$ cat src/rtl/ifetch_pc_seq_if.sv
// ---------------------------------------------------------------------------
// ifetch_pc_seq_if
// Instruction-memory fetch bus between the IFETCH sequencer and imem.
//   imem_req    sequencer -> imem  fetch request (held until ack or reset)
//   imem_addr   sequencer -> imem  word fetch address
//   imem_ack    imem -> sequencer  imem_rdata valid this cycle; completes req
//   imem_rdata  imem -> sequencer  instruction word
// Modports: master = sequencer side, slave = memory side.
// ---------------------------------------------------------------------------
interface ifetch_pc_seq_if;
  logic        imem_req;
  logic [31:0] imem_addr;
  logic        imem_ack;
  logic [31:0] imem_rdata;

  modport master (output imem_req, output imem_addr,
                  input  imem_ack, input  imem_rdata);
  modport slave  (input  imem_req, input  imem_addr,
                  output imem_ack, output imem_rdata);
endinterface

$ cat src/rtl/ifetch_pc_seq.sv
// ---------------------------------------------------------------------------
// ifetch_pc_seq
// MIPS IFETCH sequencer: owns the PC, issues word fetches over a req/ack
// bus, presents instructions to decode through a one-entry skid buffer and
// applies branch/jump redirects (no delay slot).
// Ports:
//   clk, rst                      clock, synchronous active-high reset
//   stall                         decode not accepting instr_out this cycle
//   branch_taken, branch_target   branch redirect strobe and destination
//   jump, jump_target             J/JAL redirect strobe and destination
//   bus (master)                  imem_req/imem_addr out, imem_ack/imem_rdata in
//   instr_out, instr_valid        instruction presented to decode
//   pc_out                        address of instr_out
//   pcplus4_out, pcplus4_hi       pc_out + 4 and its top nibble (jump targets)
//   misalign_err                  sticky: a redirect target was not word aligned
// ---------------------------------------------------------------------------
module ifetch_pc_seq #(
  parameter logic [31:0] RESET_PC = 32'h0000_0000
) (
  input  logic                   clk,
  input  logic                   rst,
  input  logic                   stall,
  input  logic                   branch_taken,
  input  logic [31:0]            branch_target,
  input  logic                   jump,
  input  logic [31:0]            jump_target,
  ifetch_pc_seq_if.master        bus,
  output logic [31:0]            instr_out,
  output logic                   instr_valid,
  output logic [31:0]            pc_out,
  output logic [31:0]            pcplus4_out,
  output logic [3:0]             pcplus4_hi,
  output logic                   misalign_err
);

  typedef enum logic [1:0] {S_IDLE, S_FETCH, S_HOLD} state_t;

  state_t      state;
  logic        req_q;
  logic [31:0] pc;
  logic        pend;
  logic [31:0] pend_pc;
  logic [31:0] skid;
  logic [31:0] skid_pc;

  logic        redir;
  logic [31:0] tgt_raw;
  logic [31:0] tgt;

  // Branch wins over jump when both strobe in the same cycle.
  // NOTE: every always_comb output gets a default first so no path can
  // leave it unassigned and infer a latch.
  always_comb begin
    redir   = branch_taken | jump;
    tgt_raw = jump_target;
    if (branch_taken) tgt_raw = branch_target;
    tgt     = {tgt_raw[31:2], 2'b00};
  end

  assign bus.imem_req  = req_q;
  assign bus.imem_addr = pc;
  assign pcplus4_out   = pc_out + 32'd4;
  assign pcplus4_hi    = pcplus4_out[31:28];

  // NOTE: all state uses non-blocking assignments so every register samples
  // pre-edge values; this also makes the trailing redirect override of
  // instr_valid below a clean "last assignment wins".
  always_ff @(posedge clk) begin
    if (rst) begin
      state        <= S_IDLE;
      req_q        <= 1'b0;
      pc           <= RESET_PC;
      pend         <= 1'b0;
      pend_pc      <= RESET_PC;
      skid         <= 32'h0;
      skid_pc      <= RESET_PC;
      instr_out    <= 32'h0;
      instr_valid  <= 1'b0;
      pc_out       <= RESET_PC;
      misalign_err <= 1'b0;
    end else begin
      if (redir && (tgt_raw[1:0] != 2'b00)) misalign_err <= 1'b1;

      unique case (state)
        S_IDLE: begin
          state <= S_FETCH;
          req_q <= 1'b1;
          if (redir) pc <= tgt;
        end

        S_FETCH: begin
          if (bus.imem_ack) begin
            if (redir || pend) begin
              // Wrong-path word: drop it and restart at the redirect target.
              pc   <= redir ? tgt : pend_pc;
              pend <= 1'b0;
              if (!stall) instr_valid <= 1'b0;
            end else if (!stall) begin
              instr_out   <= bus.imem_rdata;
              pc_out      <= pc;
              instr_valid <= 1'b1;
              pc          <= pc + 32'd4;
            end else begin
              // Decode still holds the previous word: park this one.
              skid    <= bus.imem_rdata;
              skid_pc <= pc;
              pc      <= pc + 32'd4;
              state   <= S_HOLD;
              req_q   <= 1'b0;
            end
          end else begin
            // pc stays put while the request is outstanding; a redirect is
            // remembered and applied once the in-flight word returns.
            if (redir) begin
              pend    <= 1'b1;
              pend_pc <= tgt;
            end
            if (!stall) instr_valid <= 1'b0;
          end
        end

        S_HOLD: begin
          if (redir) begin
            pc    <= tgt;
            pend  <= 1'b0;
            state <= S_FETCH;
            req_q <= 1'b1;
          end else if (!stall) begin
            instr_out   <= skid;
            pc_out      <= skid_pc;
            instr_valid <= 1'b1;
            state       <= S_FETCH;
            req_q       <= 1'b1;
          end
        end

        default: begin
          state <= S_IDLE;
          req_q <= 1'b0;
        end
      endcase

      // No delay slot: a redirect kills whatever decode would see next.
      if (redir) instr_valid <= 1'b0;
    end
  end

endmodule
$ cat src/flat_wrapper.sv
// flat-port wrapper written by rule: the top's interface ports become plain ports
module ifetch_pc_seq_flat 
#(
  parameter logic [31:0] RESET_PC = 32'h0000_0000
)
  (clk, rst, stall, branch_taken, branch_target, jump, jump_target, instr_out, instr_valid, pc_out, pcplus4_out, pcplus4_hi, misalign_err, bus_imem_req, bus_imem_addr, bus_imem_ack, bus_imem_rdata);
  ifetch_pc_seq_if bus_i ();
  input  logic clk;
  input  logic rst;
  input  logic stall;
  input  logic branch_taken;
  input  logic [31:0] branch_target;
  input  logic jump;
  input  logic [31:0] jump_target;
  output logic [31:0] instr_out;
  output logic instr_valid;
  output logic [31:0] pc_out;
  output logic [31:0] pcplus4_out;
  output logic [3:0] pcplus4_hi;
  output logic misalign_err;
  output wire logic [$bits(bus_i.imem_req)-1:0] bus_imem_req;
  output wire logic [$bits(bus_i.imem_addr)-1:0] bus_imem_addr;
  input wire logic [$bits(bus_i.imem_ack)-1:0] bus_imem_ack;
  input wire logic [$bits(bus_i.imem_rdata)-1:0] bus_imem_rdata;
  assign bus_imem_req = bus_i.imem_req;
  assign bus_imem_addr = bus_i.imem_addr;
  assign bus_i.imem_ack = bus_imem_ack;
  assign bus_i.imem_rdata = bus_imem_rdata;
  ifetch_pc_seq #(.RESET_PC(RESET_PC)) u_core (.clk(clk), .rst(rst), .stall(stall), .branch_taken(branch_taken), .branch_target(branch_target), .jump(jump), .jump_target(jump_target), .bus(bus_i), .instr_out(instr_out), .instr_valid(instr_valid), .pc_out(pc_out), .pcplus4_out(pcplus4_out), .pcplus4_hi(pcplus4_hi), .misalign_err(misalign_err));
endmodule
$ cat config.mk
export PLATFORM = asap7
export DESIGN_NAME = ifetch_pc_seq_flat
export DESIGN_NICKNAME = d
export VERILOG_FILES = /design/src/rtl/ifetch_pc_seq_if.sv /design/src/rtl/ifetch_pc_seq.sv /design/src/flat_wrapper.sv
export SDC_FILE = /design/constraint.sdc
export NUM_CORES = 1
export LEC_CHECK = 0
export BUFFER_PORTS_ARGS = -buffer_cell BUFx2_ASAP7_75t_R
export CORE_MARGIN = 1.2
export CORE_UTILIZATION = 38
export CORNER = TC
export CTS_CLUSTER_DIAMETER = 50
export DETAILED_ROUTE_END_ITERATION = 10
export GPL_TIMING_DRIVEN = 0
export PLACE_DENSITY = 0.64
export SYNTH_ARGS = -nofsm -noshare
export SYNTH_HDL_FRONTEND = slang
export SYNTH_SLANG_ARGS = --single-unit
$ cat constraint.sdc
# times in ps, capacitances in fF
create_clock -name clk -period 590 [get_ports clk]
set_clock_uncertainty 10 [all_clocks]
set_input_delay 59 -clock clk [delete_from_list [all_inputs] [get_ports clk]]
set_output_delay 59 -clock clk [all_outputs]
set_load 1 [all_outputs]
; ---- Yosys cells after proc, flatten, opt, wreduce, memory -nomap -nowiden
; Cells that the tools add are included.
[totals]
reg_bits = 198
in_bits = 102
elab_cells = 83
[op_classes]
n_addsub = 2
n_eq_ne = 13
mux = 40
bitwise_logic = 3
n_reduce_logical = 14
[op_table]
columns = op, n
row1 = $mux 32, 15
row2 = $pmux 32 s2, 3
row3 = $add 32x3->32 const B, 2
row4 = $mux 1, 13
row5 = $ne 2x2->1 const B, 6
row6 = $reduce_and 4->1, 3
row7 = $mux 2, 5
row8 = $ne 3x2->1 const B, 3
row9 = $pmux 2 s3, 1
row10 = $reduce_and 6->1, 1
row11 = $reduce_bool 2->1, 3
row12 = $ne 2x1->1 const B, 2
row13 = $pmux 1 s2, 2
row14 = $reduce_or 2->1, 2
row15 = $pmux 1 s3, 1
row16 = $reduce_and 3->1, 1
row17 = $eq 2x1->1 const B, 1
row18 = $eq 2x2->1 const B, 1
row19 = $logic_not 2->1, 1
row20 = $not 1->1, 2
row21 = $reduce_and 2->1, 1
row22 = $logic_and 1x1->1, 1
row23 = $logic_or 1x1->1, 1
row24 = $or 1x1->1, 1

; ---- Logic depth before layout (Yosys ltp)
; Gate-level depths: netlist of the first run.
[depth]
word_depth = 5
depth_mapped = 8
depth_no_buf = 5

; ---- Least setup slack after synthesis of the first run
; No wires, ideal clock.
[synth_path]
path_kind = reg2out
start = register u_core.pc_out[2]
end = output port pcplus4_out[31]
t_arrival_ps = 317.0
setup_slack_ps = 204.0
path_stages_with_launch = 7
n_path_buf = 1
cell_sequence = DFFHQNx1 > OR5x1 > OR4x1 > OR3x1 > OR4x1 > XNOR2x1 > BUFx2
[synth_between]
elab_chain_cells = 1
[synth_rtl]
columns = item, line
row1 = "start, declared", ifetch_pc_seq.sv:30  ; output logic [31:0] pc_out,
row2 = "start signal, assigned", ifetch_pc_seq.sv:100  ; pc_out <= pc;
row3 = "start signal, assigned", ifetch_pc_seq.sv:130  ; pc_out <= skid_pc;
row4 = $add 32x3->32, ifetch_pc_seq.sv:62  ; assign pcplus4_out = pc_out + 32'd4;
row5 = "end, declared", flat_wrapper.sv:18  ; output logic [31:0] pcplus4_out;
; Every way passes these cells.

; ---- Worst setup path in the final report of the first run
; Same ends and word-level chain as after synthesis.

==> results of run 1 <==
[worst max-delay path, cell delays in order, from the launching register on]
cell	delay (ps)
DFFHQNx1	72
OR5x1	64
OR4x1	67
OR3x1	52
OR4x1	47
XNOR2x1	25
BUFx2	20
BUFx2	19
[through the flow]
step / area [sq um] / setup WS, ps / hold WS (ps) / total power, mW / utilization (%)
detailed placement: 177.8 / 150.3 / 47.97 / 0.5922 / 44.06
global placement: 177.8 / 147.9 / 48.11 / 0.5914 / 44.06
global route: 186.4 / 37.25 / 6.520 / 0.9629 / 46.20
finish: 186.4 / 60.17 / 12.54 / 0.9419 / 46.20
floorplan: 156.4 / 204.0 / 46.38 / 0.5464 / -
CTS: 186.4 / 51.29 / 9.497 / 0.9446 / 46.20
[sequential cells by signal, indices dropped and copies added (netlist names)]
register,count
u_core.pend_pc,32
u_core.state,2
u_core.skid,32
u_core.misalign_err,1
u_core.instr_out,32
u_core.skid_pc,32
u_core.pend,1
u_core.instr_valid,1
u_core.pc_out,32
u_core.bus.imem_addr,32
[layer usage]
layer | global-route usage (%) | vias to the layer above | routed length (microns)
M7 | 0 | - | 0
M6 | 0 | 0 | 0
M5 | 1.879 | 0 | 103
M4 | 3.037 | 110 | 455
M3 | 19.94 | 841 | 2048
M2 | 23.97 | 6949 | 1766
M1 | - | 4825 | -
[logic make-up after synthesis]
group	after synthesis	synth area share, %
AOI/OAI and AO/OA	421	33.13
DFF	197	36.73
xor gates and xnor gates	25	2.610
buffers and inverters	238	8.856
and+or+nand+nor	324	18.67
[repair_timing]
action                     4_1_cts  5_1_grt
setup endpoints to repair        0        0
gates resized for setup          0        0
hold endpoints to repair        33        0
hold buffers                    33        0
[power by group through the flow]
stage,sequential [mW],combinational (mW),clock [mW]
floorplan,0.446,0.101,0
global placement,0.449,0.142,0
detailed placement,0.449,0.143,0
CTS,0.435,0.148,0.362
global route,0.435,0.155,0.373
finish,0.435,0.147,0.360
[worst max path at each step]
stage	start	end	slack, ps	cells past startpoint
after global routing	u_core.pc_out[2]$_SDFFE_PP0P_	pcplus4_out[31]	37	7
after detailed placement	u_core.pc_out[2]$_SDFFE_PP0P_	pcplus4_out[31]	150	7
after global placement	u_core.pc_out[2]$_SDFFE_PP0P_	pcplus4_out[31]	148	7
after floorplan	u_core.pc_out[2]$_SDFFE_PP0P_	pcplus4_out[31]	204	6
final	u_core.pc_out[2]$_SDFFE_PP0P_	pcplus4_out[31]	60	7
after CTS	u_core.pc_out[2]$_SDFFE_PP0P_	pcplus4_out[31]	51	7
[layout make-up]
type	instances	area, sq um	area share (%)
clock inverters	6	0.5249	0.2816
flip-flops and latches	197	57.45	30.81
plain buffers	115	8.471	4.544
repair buffers	267	19.46	10.44
multi-input cells	770	85.10	45.65
well taps	148	4.316	2.315
clock buffers	25	5.715	3.066
inverters	123	5.380	2.886
[placed cells by master (no fill, tap or decap), drive strengths merged, types with 4 or more instances in the layout]
cell    Yosys  routed
AO32        7       7
XNOR2      23      23
NOR2       14      14
BUF       115     407
AO21       92      92
AOI21       9       9
INV       123     129
AND5        6       6
AND3       11      11
AOI221      7       7
AOI211     74      74
AND2       47      47
OR5         4       4
OR2        17      17
OA21       19      19
NAND2     148     148
OAI21      26      26
DFFHQN    197     197
OR4        38      38
OR3        38      38
OA211     173     173
AO221       7       7
==> metrics, run 1 <==
period utilization 89.80%; initial core utilization 38.76%; CP arrival 461 ps; core area 403.5 sq um; pwr dens 5053 nW/um^2; switching share of power 25.74%; area share of the largest cell type after synthesis 36.73%; max cap viols 0; drt pass-1 iters 4; Fillers 2065; Gate Count Post-Synth 1205; Mapped Area 156.4 sq um; Clock transition at path regs 18 ps; hold crit path type in2reg; worst vdd ir 1.895 mV; syn nets 1307; reg2reg start u_core.state[1]$_SDFFE_PP0P_; Crit. End Element primary output; Final Max Slew Viols 0; non-filler instance count after layout 1651; Placer Congestion 0.5814; ys async rst share 0%; CTS root buf BUFx4; Synth Register Bits 197; Slew HR 69.49%; DR iter-0 viols 286; hold path startpoint bus_imem_rdata[13]; maximum fanout along the worst path 6; RSZ-0062 raised after global routing no; CTS buffer count 17; flop2flop setup slack 215 ps; H-tree lvl count 4; Clock Sinks 197; All-Layer GR Usage 10.04%; vias per std cell 7.707; Die Y 22.69 microns; DPL Wire Length 3403 microns; hold endpoint u_core.skid[13]$_SDFFE_PP0P_; post-route ant nets 0; CTS tree done; sequential share of power 46.1%; I/O Buffers 234; Reg-to-Reg End u_core.instr_out[21]$_SDFFE_PP0P_; Die X 22.69 microns; post-route setup TNS 0 ps; Clock Path Buffers 2; fmax 1.887 GHz; placed cell count 1587; fin crit period 529.8 ps; Comb power frac 15.6%; Worst EP required 521 ps; ANT cells 0; top cells by count, synth 197 x DFFHQNx1, 173 x OA211x2, 148 x NAND2x1; final setup vio count 0; Clk pwr share 38.2%; actual slew at the worst max-slew pin 97.64 ps; first-pass GRT wire length 6523 microns; most frequent cell after synthesis DFFHQNx1; P_leak 171.3 nW; Pint 699.3 uW; Post-CTS Setup Inserts 0; outcome finished clean; Synth Flop Type DFFHQNx1; row cnt 74; WHS Path Cells 3; Unique masters post-synth 32; WS Path Type reg2out; Congestion Overflow GR 0; type of origin of the critical path flip-flop; Total Die Area 514.7 sq um; Fin. Hold Viols 0; via count 12.73k; Mean Syn Cell Area 0.1298 sq um; post-synthesis sequential area ratio 36.73%; Nets 1593; Routed Wire Length 4373 microns; synth top area cells DFFHQNx1 37%, OA211x2 13%, AOI211x1 8.3%; area delta synth->final 19.19%; Sw Pwr 242.5 uW; Remaining DRCs 0; area leader, netlist DFFHQNx1; largest net degree at the start of global routing 17; num ports 237; WL per Instance 2.649 microns; Clk Latency, worst-skew pair 87 ps; Yosys warnings 1; number of global-route vias before repair 11.59k; reg2reg path depth 6; layout cell share with drive strength beyond 1 46.17%
Power figures use the tool's default switching activity.
==> run 2: changes to the inputs <==
- REMOVE_ABC_BUFFERS: unset -> 1
==> metrics, run 2 (same netlist as run 1, synthesis figures left out) <==
Nets 1507 (-5.4%); Worst EP required 521 ps (about the same); I/O Buffers 236 (+0.85%); hold crit path type in2reg; pwr dens 5190 nW/um^2 (+2.7%); Fin. Hold Viols 0 (unchanged); Fillers 1980 (-4.1%); Placer Congestion 0.5343 (-8.1%); actual slew at the worst max-slew pin 235.1 ps (+137.4 ps); Crit. End Element primary output; initial core utilization 38.76% (unchanged); type of origin of the critical path flip-flop; vias per std cell 7.795 (+1.1%); Routed Wire Length 3978 microns (-9.0%); drt pass-1 iters 4 (unchanged); number of global-route vias before repair 11.13k (-4.0%); Layout Utilization 46.13% (-0.065 points); Slew HR 26.54% (-43 points); fin crit period 541.9 ps (+12.04 ps); layout cell share with drive strength beyond 1 43.23% (-2.9 points); max cap viols 0 (unchanged); outcome finished clean; Clock Sinks 197 (unchanged); post_cts resized 0 (unchanged); period utilization 91.84% (+2.0 points); Congestion Overflow GR 0 (unchanged); DPL Wire Length 2789 microns (-18%); placed cell count 1501 (-5.4%); Clock Path Buffers 2 (unchanged); area delta synth->final 19.03%; CTS buffer count 17 (unchanged); worst vdd ir 2.762 mV (+46%); final setup vio count 0 (unchanged); CP arrival 473 ps (+12 ps); Die Y 22.69 microns (unchanged); post-route ant nets 0 (unchanged); WS Path Type reg2out; Post-CTS Setup Inserts 0 (unchanged); via count 12.21k (-4.1%); CTS root buf BUFx4; CTS tree done; Setup Slack @ Placement 116.0 ps (-34.27 ps); Remaining DRCs 0 (unchanged); core area 403.5 sq um (unchanged); All-Layer GR Usage 9.202% (-0.84 points); Placed Area 176.7 sq um (-0.62%); Total Die Area 514.7 sq um (unchanged); first-pass GRT wire length 6059 microns (-7.1%); DR iter-0 viols 214 (-25%); WL per Instance 2.540 microns (-4.1%); commonest non-fill, non-tap cells in the layout 268 x BUFx2, 196 x DFFHQNx1, 173 x OA211x2, 148 x NAND2x1, 121 x INVx1; Final Max Slew Viols 0 (unchanged); Clk Latency, worst-skew pair 89 ps (+2 ps); row cnt 74 (unchanged); maximum fanout along the worst path 9 (+3); largest net degree at the start of global routing 57 (+40); Die X 22.69 microns (unchanged); non-filler instance count after layout 1566 (-5.1%); RSZ-0062 raised after global routing no; Clock transition at path regs 18 ps (about the same); Setup WS post-layout 48.13 ps (-12.04 ps); num ports 237 (unchanged); most common cell after layout, fill and taps aside BUFx2; fmax 1.845 GHz (-2.2%); P_leak 178.6 nW (+4.3%); ANT cells 0 (unchanged); post-route cell area 186.2 sq um (-0.14%); flop2flop setup slack 120 ps (-94 ps); hold slack 11.35 ps (-1.188 ps); H-tree lvl count 4 (unchanged)
[run 2: where the power goes]
part | leakage (nW) | switching (mW) | total [mW] | internal [mW]
Combinational | 125 | 0.0676 | 0.142 | 0.0741
Clock | 10.4 | 0.157 | 0.388 | 0.231
Sequential | 43.7 | 0.0194 | 0.436 | 0.417
Total | 179 | 0.244 | 0.966 | 0.722
[run 2: final cells by class]
cell class | instances | area [sq um] | area share [%]
Clock buffer | 25 | 6.167 | 3.313
Inverter | 123 | 5.424 | 2.914
Multi-Input combinational cell | 770 | 85.12 | 45.72
Sequential cell | 197 | 57.46 | 30.87
Timing Repair Buffer | 296 | 26.77 | 14.38
Clock inverter | 7 | 0.9040 | 0.4856
Tap cell | 148 | 4.316 | 2.318
[run 2: final timing paths]
check,startpoint,to,cells past startpoint
min,bus_imem_rdata[11],u_core.skid[11]$_SDFFE_PP0P_,3
min reg2reg,u_core.pc_out[1]$_SDFFE_PP0P_,u_core.pc_out[1]$_SDFFE_PP0P_,1
max,u_core.pc_out[2]$_SDFFE_PP0P_,pcplus4_out[22],6
max reg2reg,u_core.pend$_SDFFE_PP0P_,u_core.bus.imem_addr[24]$_SDFFE_PP0P_,5
[run 2: metrics by stage]
| step | TNS (ps) | total power [mW] |
|---|---|---|
| 3_3_place_gp | -99800 | 0.5863 |
| 6_report | 0 | 0.9662 |
| 5_1_grt | 0 | 0.9899 |
| 3_5_place_dp | 0 | 0.5896 |
| 2_1_floorplan | -22671 | 0.5374 |
| 4_1_cts | 0 | 0.9719 |
[run 2: per-layer routing]
layer	track usage (%)	wire length (microns)	vias to the layer above	share of wire, %
M7	0	0	-	0
M6	0	0	0	0
M5	2.059	103	0	2.6
M4	2.999	358	121	9.0
M3	17.46	1826	691	46
M2	22.45	1688	6741	42
M1	-	-	4654	-
[run 2: critical path: stages (launching register included)]
cell and delay [ps]:
DFFHQNx1 71, OR5x1 65, OR4x1 73, OR3x1 69, OR4x1 52, XNOR2x1 23
BUFx2 20
[run 2: what timing repair did]
item,CTS,global route
endpoints found under the setup margin,0,0
hold buffers,33,0
endpoints found under the hold margin,34,0
==> run 3: changes to the inputs <==
- ABC_AREA: unset -> 1
- PLACE_DENSITY: 0.64 -> 0.63
==> metrics, run 3 <==
outcome finished clean; via count 12.68k (+3.9%); Final Max Slew Viols 0 (unchanged); fin crit period 523.2 ps (-18.71 ps); Fin. Hold Viols 0 (unchanged); Unique masters post-synth 29 (-9.4%); multi-input logic area 103.4 sq um (+22%); row cnt 79 (+6.8%); first-pass GRT wire length 6236 microns (+2.9%); All-Layer GR Usage 8.378% (-0.82 points); WS Path Type reg2reg; WL per Instance 2.181 microns (-14%); largest family of logic cells by synthesized area compound AO/OA/AOI/OAI gates; actual slew at the worst max-slew pin 247.2 ps (+12.18 ps); Routed Wire Length 3997 microns (+0.48%); Clock Sinks 197 (unchanged); crit path cell chain INVx1 > NOR2x2 > NAND2x2 > AND2x2 > AND2x2 > BUFx12f > BUFx16f > AOI21x1 > OA21x2; hold path startpoint stall; DR iter-0 viols 192 (-10%); Critical path origin u_core.state[1]$_SDFFE_PP0P_; pwr dens 5252 nW/um^2 (+1.2%); num ports 237 (unchanged); post-synthesis sequential area ratio 32.32% (-4.4 points); area share of the largest cell type after synthesis 32.32% (-4.4 points); Synth Flop Type DFFHQNx1; area delta synth->final 15.03%; XOR/XNOR Fraction of Synth Area 1.985% (-0.63 points); layout cell share with drive strength beyond 1 37.61% (-5.6 points); Clock Path Buffers 2 (unchanged); placed cell count 1797 (+20%); Crit-path slowest cell NAND2x2; ANT cells 0 (unchanged); CTS tree done; commonest non-fill, non-tap cells in the layout 238 x BUFx2, 210 x AOI21x1, 197 x DFFHQNx1, 181 x OA21x2, 164 x INVx1; most common cell after layout, fill and taps aside BUFx2; Die Y 24.03 microns (+5.9%); Remaining DRCs 0 (unchanged); Compound-Gate Fraction of Synth Area 34.05% (+0.92 points); Worst EP required 655 ps (+134 ps); Mean Syn Cell Area 0.1184 sq um (-8.8%); Yosys warnings 1 (unchanged); synth top area cells DFFHQNx1 32%, AOI21x1 14%, OA21x2 10%; post-route ant nets 0 (unchanged); Gate Count Post-Synth 1501 (+25%); Tot Pwr 1.074 mW (+11%); Placer Congestion 0.5383 (+0.75%); final setup vio count 0 (unchanged); Slew HR 22.74% (-3.8 points); Clk Latency, worst-skew pair 82 ps (-7 ps); CTS buffer count 17 (unchanged); Setup Slack @ Placement -121.8 ps (-237.9 ps); Congestion Overflow GR 0 (unchanged); Synth Register Bits 197 (unchanged); H-tree lvl count 4 (unchanged); maximum fanout along the worst path 33 (+24); initial core utilization 38.68% (-0.080 points); CTS root buf BUFx8; reg2reg start u_core.state[1]$_SDFFE_PP0P_; max cap viols 0 (unchanged); area leader, netlist DFFHQNx1; Crit. End Element flip-flop; worst vdd ir 3.456 mV (+25%); period utilization 88.67% (-3.2 points); Fillers 2361 (+19%); Total Die Area 577.3 sq um (+12%); RSZ-0062 raised after global routing no; I/O Buffers 236 (unchanged); CP arrival 588 ps (+115 ps); adder-cell area share of the yosys netlist 0% (unchanged); fmax 1.911 GHz (+3.6%); Nets 1764 (+17%); register area 57.45 sq um (about the same); vias per std cell 6.919 (-11%); top cells by count, synth 210 x AOI21x1, 197 x DFFHQNx1, 181 x OA21x2; simple-gate area share of the yosys netlist 22.07% (+3.4 points); type of origin of the critical path flip-flop; number of global-route vias before repair 11.59k (+4.1%); most frequent cell after synthesis AOI21x1; Setup WS post-layout 66.84 ps (+18.71 ps); Mapped Area 177.8 sq um (+14%); crit-path most repeated cell AND2x2; Die X 24.03 microns (+5.9%); delay of the slowest critical-path stage 117 ps (+45 ps); largest net degree at the start of global routing 66 (+16%); ys async rst share 0% (unchanged); Clock transition at path regs 15 ps (-3 ps); drt pass-1 iters 4 (unchanged); non-filler instance count after layout 1833 (+17%); P_leak 189.2 nW (+5.9%); core area 459.6 sq um (+14%); hold crit path type in2reg; DPL Wire Length 3018 microns (+8.2%)
run 3: changes by cell type after synthesis, moves of 43 or more:
cell      delta
INVx1       +43
AOI211x1    -73
OA211x2    -169
OA21x2     +162
AOI21x1    +201
AND2x2      +65
NOR2x1      +97
run 3: per-layer routing:
| layer | part of all wire, % | track usage [%] | wire (microns) |
|---|---|---|---|
| M7 | 0 | 0 | 0 |
| M6 | 0 | 0 | 0 |
| M5 | 2.7 | 1.952 | 107 |
| M4 | 8.6 | 3.201 | 345 |
| M3 | 45 | 15.33 | 1787 |
| M2 | 44 | 20.62 | 1757 |
run 3: per-stage QoR:
step                      util, %  cell area (sq um)  TNS [ps]  hold slack [ps]
after floorplan                 -              168.2    -20360            41.28
after global placement      41.34              190.0    -61498            42.74
after detailed placement    42.75              196.5     -6567            43.25
after CTS                   44.44              204.3         0          0.07209
after global routing        44.49              204.5         0            1.200
final                       44.49              204.5         0            7.402
run 3: final timing paths:
path                                      endpoint  slack, ps  cells after the start
setup / recovery  u_core.instr_out[7]$_SDFFE_PP0P_         67                      9
hold / removal        u_core.state[0]$_SDFFE_PP0P_          7                      3
setup reg to reg  u_core.instr_out[7]$_SDFFE_PP0P_         67                      9
hold reg to reg    u_core.pend_pc[27]$_SDFFE_PP0P_         43                      1
run 3: area by class of cell:
| cell class | instances | area share [%] |
|---|---|---|
| Multi-Input combinational cell | 1012 | 50.58 |
| Sequential cell | 197 | 28.09 |
| Timing Repair Buffer | 265 | 11.68 |
| Inverter | 169 | 3.651 |
| Clock buffer | 21 | 3.023 |
| Tap cell | 158 | 2.253 |
| Clock inverter | 11 | 0.7131 |
run 3: repair_timing:
item                                    CTS  global route
gates resized for setup                   1             1
hold buffers                              2             1
gates cloned                              0             1
setup buffers                             0             0
pin swaps                                 0             1
hold endpoints to repair                  2             1
endpoints found under the setup margin   30            32
run 3: logic make-up (layout without fill, tap and decap cells):
| group | Yosys count | count (layout) |
|---|---|---|
| buffers and inverters | 293 | 466 |
| flip-flops | 197 | 197 |
| AO/OA/AOI/OAI | 557 | 557 |
| XOR/XNOR | 22 | 22 |
| AND/OR/NAND/NOR | 432 | 433 |
run 3: report_power, final:
| group | internal (mW) | total [mW] | switching, mW |
|---|---|---|---|
| Sequential | 0.426 | 0.450 | 0.0240 |
| Combinational | 0.102 | 0.216 | 0.114 |
| Clock | 0.232 | 0.408 | 0.176 |
run 3: critical path: cells and delay by family (launching register included):
family	cells	cell delay, ps
AO/OA/AOI/OAI	2	35
buffers and inverters	3	98
flip-flops	1	60
AND/OR/NAND/NOR	4	293
